$ cat src/rtl/i2c_register_transaction_master.sv
// I2C master running one register transaction per request: pointer write,
// optional repeated-START read or data write, with NACK abort to STOP.
`timescale 1ns/1ps
module i2c_register_transaction_master #(
    parameter int CLOCK_DIVIDE = 4,
    parameter int MAX_BYTES    = 4,
    parameter int COUNT_WIDTH  = 3
) (
    input  logic                   clock,
    input  logic                   reset_n,
    input  logic                   start_transfer,
    input  logic                   read_not_write,
    input  logic [6:0]             address,
    input  logic [7:0]             register_address,
    input  logic [COUNT_WIDTH-1:0] byte_count,
    input  logic [8*MAX_BYTES-1:0] write_data,
    output logic [8*MAX_BYTES-1:0] read_data,
    output logic                   busy,
    output logic                   done,
    output logic                   ack_error,
    output logic                   scl,
    output logic                   sda_out,
    output logic                   sda_dir,
    input  logic                   sda_in
);
    localparam int DIV_W = (CLOCK_DIVIDE > 1) ? $clog2(CLOCK_DIVIDE) : 1;
    localparam logic [DIV_W-1:0]       DIV_LAST = DIV_W'(CLOCK_DIVIDE - 1);
    localparam logic [DIV_W-1:0]       DIV_ONE  = DIV_W'(1);
    localparam logic [COUNT_WIDTH-1:0] MAX_CNT  = COUNT_WIDTH'(MAX_BYTES);
    localparam logic [COUNT_WIDTH-1:0] CNT_ONE  = COUNT_WIDTH'(1);

    typedef enum logic [3:0] {
        S_IDLE, S_START, S_ADDR_W, S_REG, S_WDATA, S_RSTART,
        S_ADDR_R, S_RDATA, S_ACK, S_MACK, S_STOP, S_DONE
    } state_t;

    state_t                   state_q, state_d, from_q, from_d;
    logic [DIV_W-1:0]         div_q;
    logic [1:0]               qtr_q;
    logic [2:0]               bit_q;
    logic [COUNT_WIDTH-1:0]   byte_q, count_q;
    logic                     rnw_q, nack_q, ack_error_q;
    logic [6:0]               addr_q;
    logic [7:0]               reg_q, rx_q, tx_byte;
    logic [8*MAX_BYTES-1:0]   wdata_q, rdata_q;
    logic                     tick_end, sample_pt, bit_end, last_bit, last_byte, data_scl, byte_state;

    assign tick_end   = (div_q == DIV_LAST);
    assign sample_pt  = tick_end && (qtr_q == 2'd1);
    assign bit_end    = tick_end && (qtr_q == 2'd3);
    assign last_bit   = (bit_q == 3'd7);
    assign last_byte  = ((byte_q + CNT_ONE) == count_q);
    assign data_scl   = (qtr_q == 2'd1) || (qtr_q == 2'd2);
    assign byte_state = (state_q == S_ADDR_W) || (state_q == S_REG) || (state_q == S_WDATA) ||
                        (state_q == S_ADDR_R) || (state_q == S_RDATA);

    assign busy      = (state_q != S_IDLE) && (state_q != S_DONE);
    assign done      = (state_q == S_DONE);
    assign ack_error = ack_error_q;
    assign read_data = rdata_q;

    always_comb begin
        tx_byte = 8'hFF;
        case (state_q)
            S_ADDR_W: tx_byte = {addr_q, 1'b0};
            S_ADDR_R: tx_byte = {addr_q, 1'b1};
            S_REG:    tx_byte = reg_q;
            S_WDATA:  tx_byte = wdata_q[int'(byte_q)*8 +: 8];
            default:  tx_byte = 8'hFF;
        endcase
    end

    always_ff @(posedge clock or negedge reset_n) begin
        if (!reset_n) begin
            state_q <= S_IDLE;
            from_q  <= S_IDLE;
        end else begin
            state_q <= state_d;
            from_q  <= from_d;
        end
    end

    always_comb begin
        state_d = state_q;
        from_d  = from_q;
        scl     = 1'b1;
        sda_out = 1'b1;
        sda_dir = 1'b1;
        case (state_q)
            S_IDLE:   if (start_transfer) state_d = S_START;
            S_START: begin
                sda_out = (qtr_q == 2'd0);
                scl     = (qtr_q <= 2'd1);
                if (bit_end) state_d = S_ADDR_W;
            end
            S_ADDR_W, S_REG, S_WDATA, S_ADDR_R: begin
                scl     = data_scl;
                sda_out = tx_byte[3'd7 - bit_q];
                if (bit_end && last_bit) begin
                    state_d = S_ACK;
                    from_d  = state_q;
                end
            end
            S_RDATA: begin
                scl     = data_scl;
                sda_dir = 1'b0;
                if (bit_end && last_bit) state_d = S_MACK;
            end
            S_ACK: begin
                scl     = data_scl;
                sda_dir = 1'b0;
                if (bit_end) begin
                    if (nack_q) state_d = S_STOP;
                    else begin
                        case (from_q)
                            S_ADDR_W: state_d = S_REG;
                            S_REG:    state_d = (count_q == '0) ? S_STOP : (rnw_q ? S_RSTART : S_WDATA);
                            S_WDATA:  state_d = last_byte ? S_STOP : S_WDATA;
                            S_ADDR_R: state_d = S_RDATA;
                            default:  state_d = S_STOP;
                        endcase
                    end
                end
            end
            S_MACK: begin
                scl     = data_scl;
                sda_out = last_byte;
                if (bit_end) state_d = last_byte ? S_STOP : S_RDATA;
            end
            S_RSTART: begin
                sda_out = (qtr_q <= 2'd1);
                scl     = data_scl;
                if (bit_end) state_d = S_ADDR_R;
            end
            S_STOP: begin
                sda_out = (qtr_q >= 2'd2);
                scl     = (qtr_q != 2'd0);
                if (bit_end) state_d = S_DONE;
            end
            S_DONE:   state_d = S_IDLE;
            default:  state_d = S_IDLE;
        endcase
    end

    // Timing counters restart at accept so every transaction begins on a quarter boundary.
    always_ff @(posedge clock or negedge reset_n) begin
        if (!reset_n) begin
            div_q       <= '0;
            qtr_q       <= '0;
            bit_q       <= '0;
            byte_q      <= '0;
            count_q     <= '0;
            rnw_q       <= 1'b0;
            addr_q      <= '0;
            reg_q       <= '0;
            wdata_q     <= '0;
            rdata_q     <= '0;
            rx_q        <= '0;
            nack_q      <= 1'b0;
            ack_error_q <= 1'b0;
        end else if (state_q == S_IDLE) begin
            div_q  <= '0;
            qtr_q  <= '0;
            bit_q  <= '0;
            byte_q <= '0;
            if (start_transfer) begin
                rnw_q       <= read_not_write;
                addr_q      <= address;
                reg_q       <= register_address;
                wdata_q     <= write_data;
                count_q     <= (byte_count > MAX_CNT) ? MAX_CNT : byte_count;
                ack_error_q <= 1'b0;
                if (read_not_write) rdata_q <= '0;
            end
        end else if (busy) begin
            div_q <= tick_end ? '0 : div_q + DIV_ONE;
            if (tick_end) qtr_q <= qtr_q + 2'd1;
            if (bit_end) bit_q <= byte_state ? bit_q + 3'd1 : 3'd0;
            if (sample_pt && state_q == S_RDATA) rx_q <= {rx_q[6:0], sda_in};
            if (sample_pt && state_q == S_ACK) nack_q <= sda_in;
            if (bit_end && last_bit && state_q == S_RDATA) rdata_q[int'(byte_q)*8 +: 8] <= rx_q;
            if (bit_end && state_q == S_ACK) begin
                if (nack_q) ack_error_q <= 1'b1;
                else if (from_q == S_WDATA) byte_q <= byte_q + CNT_ONE;
            end
            if (bit_end && state_q == S_MACK) byte_q <= byte_q + CNT_ONE;
        end
    end
endmodule

$ cat config.mk
export PLATFORM = asap7
export DESIGN_NAME = i2c_register_transaction_master
export DESIGN_NICKNAME = d
export VERILOG_FILES = /design/src/rtl/i2c_register_transaction_master.sv
export SDC_FILE = /design/constraint.sdc
export NUM_CORES = 1
export LEC_CHECK = 0
export BUFFER_PORTS_ARGS = -buffer_cell BUFx2_ASAP7_75t_R
export CORE_UTILIZATION = 55
export CORNER = BC
export DETAILED_ROUTE_END_ITERATION = 6
export GPL_TIMING_DRIVEN = 0
export PLACE_DENSITY_LB_ADDON = 0.12
export REMOVE_ABC_BUFFERS = 1
export SYNTH_ARGS = -nofsm -noshare
export SYNTH_HDL_FRONTEND = slang
export SYNTH_SLANG_ARGS = --single-unit
$ cat constraint.sdc
# times in ps, capacitances in fF
create_clock -name clock -period 250 [get_ports clock]
set_input_delay 37.5 -clock clock [delete_from_list [all_inputs] [get_ports clock]]
set_output_delay 37.5 -clock clock [all_outputs]
set_load 5 [all_outputs]
==> results.yml, run 1 <==
setup_path:
  crit_path_end: "sda_out"
  r2r-start: "state_q[2]"
  r2r_cells: 6
  crit_type: "reg -> out"
  cp_data_required_time_ps: 213
  cp_max_fo: 15
  crit_slowest_cell: "DFFASRHQNx1"
  crit_start: "state_q[2]"
  cp-start-kind: "flop"
  rrSetupSlack_ps: -26
  cp_common_cell: "NAND2x1"
  cp.arrival_ps: 262
  rr_endpoint: "read_data[27]"
  path_cells: "BUFx6f, NAND2x1, OA211x2, NAND2x1, NOR3x1, OR4x1, BUFx3"
  cpPeakStageDelay_ps: 54
  end_kind: "output pin"
timing:
  slew_headroom: 0.6672
  finalClockSkew_ps: 3.794
  tns_ps: -811.0
  layout_min_cycle_time_ps: 299.3
  setup_slack_ps: -49.25
  tightestPinTransition_ps: 106.5
  maxSlewViolCount: 0
  fmax_mhz: 3342
  hold_viol_final: 0
  fin_crit_sh: 1.197
  rsz0062_at_grt: "true"
  setup_viol: 36
synthesis:
  ys_seq_elements: 111
  ys_types: 39
  async_reset_ff_frac: 1.000
  synthesis.area_um2: 86.27
  syn_inst: 586
  ys.flop_type: "DFFASRHQNx1"
  synth_area_leader_cell: "DFFASRHQNx1"
  synth.avg_cell_area_um2: 0.1472
  synthTopCellsByArea: "DFFASRHQNx1 49%, AO21x1 7.1%, OAI22x1 5.6%, NOR2x1 4.5%, OA211x2 3.9%"
  netlist.area_leader.share: 0.4877
  seq_area_frac_synth: 0.4877
  yosys_warnings: 1
routing:
  wl_m4_um: 231
  wl_m3_um: 958
  via_count: 6589
  wl_per_cell_um: 2.037
  m2_length_um: 638
  viasPerCell: 7.116
  dr.pass1.iters: 4
  post-route-drc-count: 0
  drtAntennaViolNets: 0
  drt-total-wl_um: 1886
  drt_iter0_drc: 238
placement:
  dp.cells: 837
  dp_hpwl_um: 1247
  routabilityCongestion: 0.5456
  portBuffers: 92
cts:
  cts_buffers: 9
  cts.htree.levels: 3
  cts.sinks: 111
  cts_buffer_depth: 2
  clk_pin_slew_ps: 24
  clk_latency_ps: 51
  ctsRootBufferMaster: "BUFx4"
  cts_tree: "done"
floorplanning:
  rows: 46
  fp.coreArea_um2: 154.9
  dieArea_um2: 210.9
  start_util: 0.5568
  die_width_um: 14.52
  die_y_um: 14.52
  io_pins: 93
final_layout:
  drive_above_1_share: 0.3333
  final_cell_mix: "121 x BUFx2, 111 x DFFASRHQNx1, 111 x TIEHIx1, 69 x AO21x1, 66 x INVx1"
  finalNonFillerCells: 926
  syn2layout_area_growth_pct: 24.67
  layout_commonest_cell: "BUFx2"
  n_antenna_cell: 0
  nets: 884
grt:
  grt_pass1_wl_um: 2991
  groute.usage.overall: 0.1111
  grt_start_max_net_pins: 51
  first_global_vias: 5993
  grt-ovfl-total: 0
power_and_ir_drop:
  vdd_ir_drop_max_mv: 4.366
  p_total_mw: 0.9894
  powerDensity_mw_per_mm2: 9199
  p_leak_nw: 69.18
status:
  status: "finished, violations left"
  violations: "setup timing"
hold_path:
  hold_start: "write_data[22]"
  min_path_type: "in -> reg"
run:
  cap_violations: 0
worst max-delay path: cells and delay by family, from the launching register on:
| kind | cells | cell delay [ps] |
|---|---|---|
| AOI/OAI and AO/OA | 1 | 39 |
| DFF | 1 | 54 |
| buffers and inverters | 2 | 40 |
| and+or+nand+nor | 4 | 71 |
layer usage:
| layer | global-route usage | share of wire | up-vias |
|---|---|---|---|
| M7 | 0 | 0 | - |
| M1 | - | - | 2394 |
| M5 | 0.03074 | 0.030 | 4 |
| M4 | 0.02685 | 0.12 | 71 |
| M6 | 0 | 0 | 0 |
| M3 | 0.2276 | 0.51 | 542 |
| M2 | 0.2584 | 0.34 | 3578 |
power by group:
group,total [mW],switching [mW],internal [mW]
logic,0.0679,0.0403,0.0276
registers,0.490,0,0.490
clock network,0.431,0.234,0.197
total,0.989,0.274,0.715
kinds of logic (layout without fill, tap and decap cells):
logic type	Yosys count	in the layout	share of synthesized area
flip-flops	111	111	0.4877
XOR/XNOR	6	6	0.01115
AO/OA/AOI/OAI	186	186	0.2425
other	1	111	0.0005070
AND/OR/NAND/NOR	167	169	0.1781
buffers and inverters	115	251	0.07994
state kept, by name, summed over array words and instances, names as in the netlist:
register / count
read_data: 32
wdata_q: 32
reg_q: 8
rx_q: 8
addr_q: 7
from_q: 4
state_q: 4
bit_q: 3
byte_q: 3
count_q: 3
div_q: 2
qtr_q: 2
ack_error: 1
nack_q: 1
rnw_q: 1
synth_stat cells, types with 2 or more instances:
cell type	number
NOR2x1	44
BUFx6f	4
AOI21x1	11
OR3x1	13
BUFx5	4
XNOR2x2	4
OA211x2	29
OR4x1	5
NAND2x1	31
AND5x1	3
DFFASRHQNx1	111
OR5x1	3
AND2x2	14
AND4x1	7
INVx1	70
AO21x1	70
OA31x2	2
AND3x1	34
OR3x2	3
BUFx2	33
OAI21x1	13
NAND2x2	3
XOR2x2	2
OAI22x1	33
BUFx3	3
OA21x2	12
OR2x2	4
AO32x1	6
AOI22x1	3
AO221x1	3
cell type report:
type	count	area [µm²]
Fill cell	773	47.37
Sequential cell	111	42.08
Multi-Input combinational cell	361	38.37
Timing Repair Buffer	165	14.07
Tie cell	111	4.855
Inverter	70	3.149
Tap cell	92	2.683
Clock buffer	13	1.793
Clock inverter	3	0.5540
worst min-delay path by stage:
stage                               end  depth (start not counted)
after floorplan               ack_error                          0
after global placement     read_data[6]                          1
after detailed placement  read_data[10]                          1
after CTS                 read_data[13]                          2
after global routing         count_q[1]                          3
final                       wdata_q[22]                          3
per-stage QoR:
stage,area [µm²],hold WS [ps],util,setup WS (ps)
final,107.6,4.668,0.6942,-49.25
after global routing,107.6,1.492,0.6942,-54.60
after CTS,106.9,3.168,0.6897,-44.01
after detailed placement,97.29,38.67,0.6280,-206.4
after global placement,96.64,38.61,0.6238,-195.8
after floorplan,87.25,20.60,-,-141.0
repair_timing:
action	CTS	global route
cloned	2	0
gates resized for setup	35	9
hold buffers	34	1
hold endpoints to repair	61	1
endpoints found under the setup margin	104	38
pin swaps	20	3
setup buffers	31	6
Power figures use the tool's default switching activity.
==> run 2: changes to the inputs <==
Settings changed: ABC_AREA from default to 0, CORE_UTILIZATION 55 to 30.
==> results.yml, run 2 (synthesis gave the netlist of run 1 again) <==
status:
  status: "finished, violations left"
  violations: "setup timing"
timing:
  finalClockSkew_ps: 4.729
  layout_min_cycle_time_ps: 300.3
  rsz0062_at_grt: "true"
  slew_headroom: 0.6681
  setup_viol: 36
  hold_viol_final: 0
  tightestPinTransition_ps: 106.2
  fin_crit_sh: 1.201
  maxSlewViolCount: 0
  fmax_mhz: 3330
  setup_slack_ps: -50.31
setup_path:
  cp.arrival_ps: 263
  crit_buf_inv: 2
  cp-start-kind: "flop"
  cpPeakStageDelay_ps: 56
  path_cells: "BUFx6f, OR4x2, OA211x2, AOI22x1, AND4x1, OR4x1, BUFx3"
  cp_data_required_time_ps: 213
  cp_top_family: "simple AND/OR/NAND/NOR gates"
  crit_type: "reg -> out"
  end_kind: "output pin"
  cp_max_fo: 8
  crit_slowest_cell: "DFFASRHQNx1"
final_layout:
  design_area_um2: 108.2
  regArea_um2: 42.08
  n_antenna_cell: 0
  finalNonFillerCells: 957
  layout_commonest_cell: "BUFx2"
  multi_input_area_um2: 38.20
  final_cell_mix: "123 x BUFx2, 111 x DFFASRHQNx1, 111 x TIEHIx1, 70 x AO21x1, 66 x INVx1"
  nets: 883
  fillers: 1426
  syn2layout_area_growth_pct: 25.42
  drive_above_1_share: 0.3313
floorplanning:
  io_pins: 93
  start_util: 0.3049
  rows: 62
  fp.coreArea_um2: 282.9
  die_width_um: 18.96
  die_y_um: 18.96
  dieArea_um2: 359.4
routing:
  dr.pass1.iters: 4
  post-route-drc-count: 0
  drt_iter0_drc: 166
  drt-total-wl_um: 2054
  drtAntennaViolNets: 0
  wl_per_cell_um: 2.146
  viasPerCell: 6.660
  via_count: 6374
power_and_ir_drop:
  pwr-share-clk: 0.406
  internal-power_mw: 0.6355
  p_comb_frac: 0.073
  vdd_ir_drop_max_mv: 2.478
  swShare: 0.3248
  powerDensity_mw_per_mm2: 8700
  p_leak_nw: 68.20
  pwr-share-seq: 0.521
  switching_power_mw: 0.3057
cts:
  clk_latency_ps: 52
  cts_buffer_depth: 2
  cts_buffers: 9
  cts_tree: "done"
  cts.sinks: 111
  clk_pin_slew_ps: 28
  cts.htree.levels: 3
  ctsRootBufferMaster: "BUFx4"
hold_path:
  min_path_type: "in -> reg"
placement:
  dp.cells: 869
  portBuffers: 92
  pre_cts_slack_ps: -225.9
  dp_hpwl_um: 1362
  place_area_um2: 98.23
  routabilityCongestion: 0.5214
grt:
  first_global_vias: 5964
  grt-ovfl-total: 0
  grt_pass1_wl_um: 3188
  grt_start_max_net_pins: 63
  groute.usage.overall: 0.06929
run:
  cap_violations: 0
-- run 2: changes by cell type in the layout (fill, tap and decap cells not counted), moves of 2 or more --
cell          previous run  this run
BUFx6f                  15        12
AND3x4                   2         0
CKINVDCx6p67             1         3
AND3x2                   0         2
INVx4                    0         2
BUFx2                  121       123
BUFx12                   3         0
-- run 2: final cells by class --
type,count,share of cell area
clock inverter,7,0.01523
multi-input combinational,361,0.3531
tie,111,0.04487
timing repair buffer,164,0.1271
inverter,70,0.02897
clock buffer,9,0.008489
tap,124,0.03342
sequential,111,0.3889
-- run 2: power groups by stage --
stage | clock (mW) | sequential (mW) | combinational (mW)
finish | 0.382 | 0.491 | 0.0683
global route | 0.411 | 0.491 | 0.0731
CTS | 0.391 | 0.490 | 0.0677
detailed placement | 0 | 0.507 | 0.0557
global placement | 0 | 0.511 | 0.0509
floorplan | 0 | 0.507 | 0.0158
-- run 2: path summary, 6_finish.rpt --
kind / from / to / slack (ps) / cells after the start
min: write_data[23] / wdata_q[23] / 3 / 3
max reg2reg: state_q[2] / read_data[13] / -13 / 8
max in group asynchronous: reset_n / read_data[17] / 194 / 4
max: state_q[1] / sda_out / -50 / 7
min in group asynchronous: reset_n / qtr_q[1] / 4 / 3
min reg2reg: read_data[31] / read_data[31] / 38 / 1
-- run 2: worst min-delay path, cell delays in order --
cell	delay [ps]
BUFx2	11
AND3x1	11
AO21x1	12
-- run 2: through the flow --
| step | setup TNS, ps | power (mW) | hold slack [ps] | utilization |
|---|---|---|---|---|
| 2_1_floorplan | -7076 | 0.5227 | 20.60 | - |
| 3_3_place_gp | -12838 | 0.5616 | 38.84 | 0.3448 |
| 3_5_place_dp | -12971 | 0.5625 | 38.83 | 0.3472 |
| 4_1_cts | -682.1 | 0.9489 | 0.9934 | 0.3785 |
| 5_1_grt | -722.1 | 0.9749 | 0.02002 | 0.3824 |
| 6_report | -469.3 | 0.9413 | 3.416 | 0.3824 |
-- run 2: what timing repair did --
action                                 in CTS  in global routing
hold buffers                               34                  2
gates cloned                                1                  1
resized for setup                          28                  5
setup buffers                              26                  9
pin swaps                                  22                 13
endpoints found under the hold margin      66                  2
setup endpoints to repair                 111                 46
-- run 2: layer usage --
metal,global-route usage,vias up,routed length [µm]
M1,-,2392,-
M2,0.1653,3659,886
M3,0.1395,282,1000
M4,0.01732,41,121
M5,0.01618,0,45
M6,0,0,0
M7,0,-,0
==> run 3: changes to the inputs <==
Settings changed: ABC_AREA 0 to default, BUFFER_PORTS_ARGS -buffer_cell BUFx2_ASAP7_75t_R to default, CORE_MARGIN from default to 2, DONT_BUFFER_PORTS from default to 1.
==> results.yml, run 3 (synthesis gave the netlist of run 1 again) <==
routing:
  wl_per_cell_um: 2.426
  via_count: 6355
  viasPerCell: 6.746
  drt_iter0_drc: 197
  drtAntennaViolNets: 0
  drt-total-wl_um: 2285
  post-route-drc-count: 0
  dr.pass1.iters: 4
final_layout:
  design_area_um2: 107.2
  final_cell_mix: "111 x DFFASRHQNx1, 111 x TIEHIx1, 104 x BUFx2, 70 x AO21x1, 66 x INVx1"
  syn2layout_area_growth_pct: 24.30
  nets: 868
  n_antenna_cell: 0
  drive_above_1_share: 0.3227
cts:
  ctsRootBufferMaster: "BUFx4"
  cts_tree: "done"
  cts_buffers: 9
  cts.sinks: 111
  cts.htree.levels: 3
  clk_latency_ps: 52
  clk_pin_slew_ps: 25
  cts_buffer_depth: 2
grt:
  groute.usage.overall: 0.06221
  grt-ovfl-total: 0
  first_global_vias: 5952
  grt_pass1_wl_um: 3445
  grt_start_max_net_pins: 112
placement:
  pre_cts_slack_ps: -224.4
  routabilityCongestion: 0.5263
  place_area_um2: 90.86
  dp_hpwl_um: 1456
  portBuffers: 0
floorplanning:
  rows: 62
  die_width_um: 20.96
  io_pins: 93
  start_util: 0.3049
  fp.coreArea_um2: 282.9
  die_y_um: 20.96
  dieArea_um2: 439.2
timing:
  rsz0062_at_grt: "true"
  layout_min_cycle_time_ps: 291.4
  maxSlewViolCount: 10
  tns_ps: -351.9
  tightestPinTransition_ps: 321.9
  fmax_mhz: 3431
  setup_slack_ps: -41.44
  finalClockSkew_ps: 4.066
  hold_viol_final: 0
  slew_headroom: -0.005936
  fin_crit_sh: 1.166
  setup_viol: 34
power_and_ir_drop:
  powerDensity_mw_per_mm2: 8653
  vdd_ir_drop_max_mv: 3.651
  p_leak_nw: 69.36
  p_total_mw: 0.9280
setup_path:
  cp-start-kind: "flop"
  path_cells: "BUFx6f, NAND2x2, OR3x1, OA211x2, AO32x1, NOR3x1, OR4x2"
  cp_max_fo: 9
  cpPeakStageDelay_ps: 52
  crit_buf_inv: 1
  cp_top_family: "simple AND/OR/NAND/NOR gates"
  crit_slowest_cell: "DFFASRHQNx1"
  end_kind: "output pin"
  cp_data_required_time_ps: 213
  cp.arrival_ps: 254
  crit_type: "reg -> out"
hold_path:
  min_path_type: "in -> reg"
status:
  status: "finished, violations left"
  violations: "slew limit, setup timing"
run:
  cap_violations: 0
-- run 3: cell types whose count changed in the layout (fill, tap and decap cells not counted), sizes merged --
cell,previous run,this run
CKINVDC,4,2
BUF,173,158
AND3,34,35
INV,73,74
-- run 3: path summary, 6_finish.rpt --
check / depth (start not counted) / start / slack [ps] / to
setup / recovery: 7 / state_q[3] / -41 / sda_out
hold / removal: 3 / start_transfer / 5 / wdata_q[31]
setup reg to reg: 6 / state_q[3] / -13 / read_data[28]
hold reg to reg: 1 / read_data[25] / 39 / read_data[25]
max in group asynchronous: 3 / reset_n / 139 / wdata_q[26]
min in group asynchronous: 3 / reset_n / 14 / read_data[16]
-- run 3: cell type report --
cell class / instances / area [µm²]
Inverter: 70 / 3.193
Timing Repair Buffer: 148 / 12.60
Fill cell: 1430 / 175.7
Sequential cell: 111 / 42.08
Tap cell: 124 / 3.616
Multi-Input combinational cell: 362 / 38.72
Tie cell: 111 / 4.855
Clock buffer: 10 / 1.152
Clock inverter: 6 / 1.021
-- run 3: power breakdown --
group          switching [mW]  internal [mW]
Sequential                  0          0.492
Clock                   0.250          0.134
Combinational          0.0353         0.0157
-- run 3: per-layer routing --
metal	track usage	vias to the layer above	wire length [µm]
M1	-	2364	-
M2	0.1401	3636	912
M3	0.1258	310	1110
M4	0.02367	45	206
M5	0.01289	0	55
M6	0	0	0
M7	0	-	0
-- run 3: metrics by stage --
| step | util | hold WS, ps | instances |
|---|---|---|---|
| floorplan | - | 20.60 | 651 |
| global placement | 0.3211 | 32.84 | 775 |
| detailed placement | 0.3211 | 32.77 | 775 |
| CTS | 0.3730 | 2.956 | 931 |
| global route | 0.3790 | 1.750 | 942 |
| finish | 0.3790 | 4.571 | 942 |
-- run 3: timing repair --
action,in CTS,in global routing
cloned,3,2
hold buffers,104,1
setup buffers,33,8
endpoints found under the hold margin,164,1
pin swaps,22,13
setup endpoints to repair,110,48
-- run 3: worst reg2reg max path, delay by kind of cell (launching register included) --
family | cells | stage delay (ps)
AO/OA/AOI/OAI | 2 | 68
buffers and inverters | 1 | 21
flip-flops | 1 | 52
AND/OR/NAND/NOR | 3 | 109
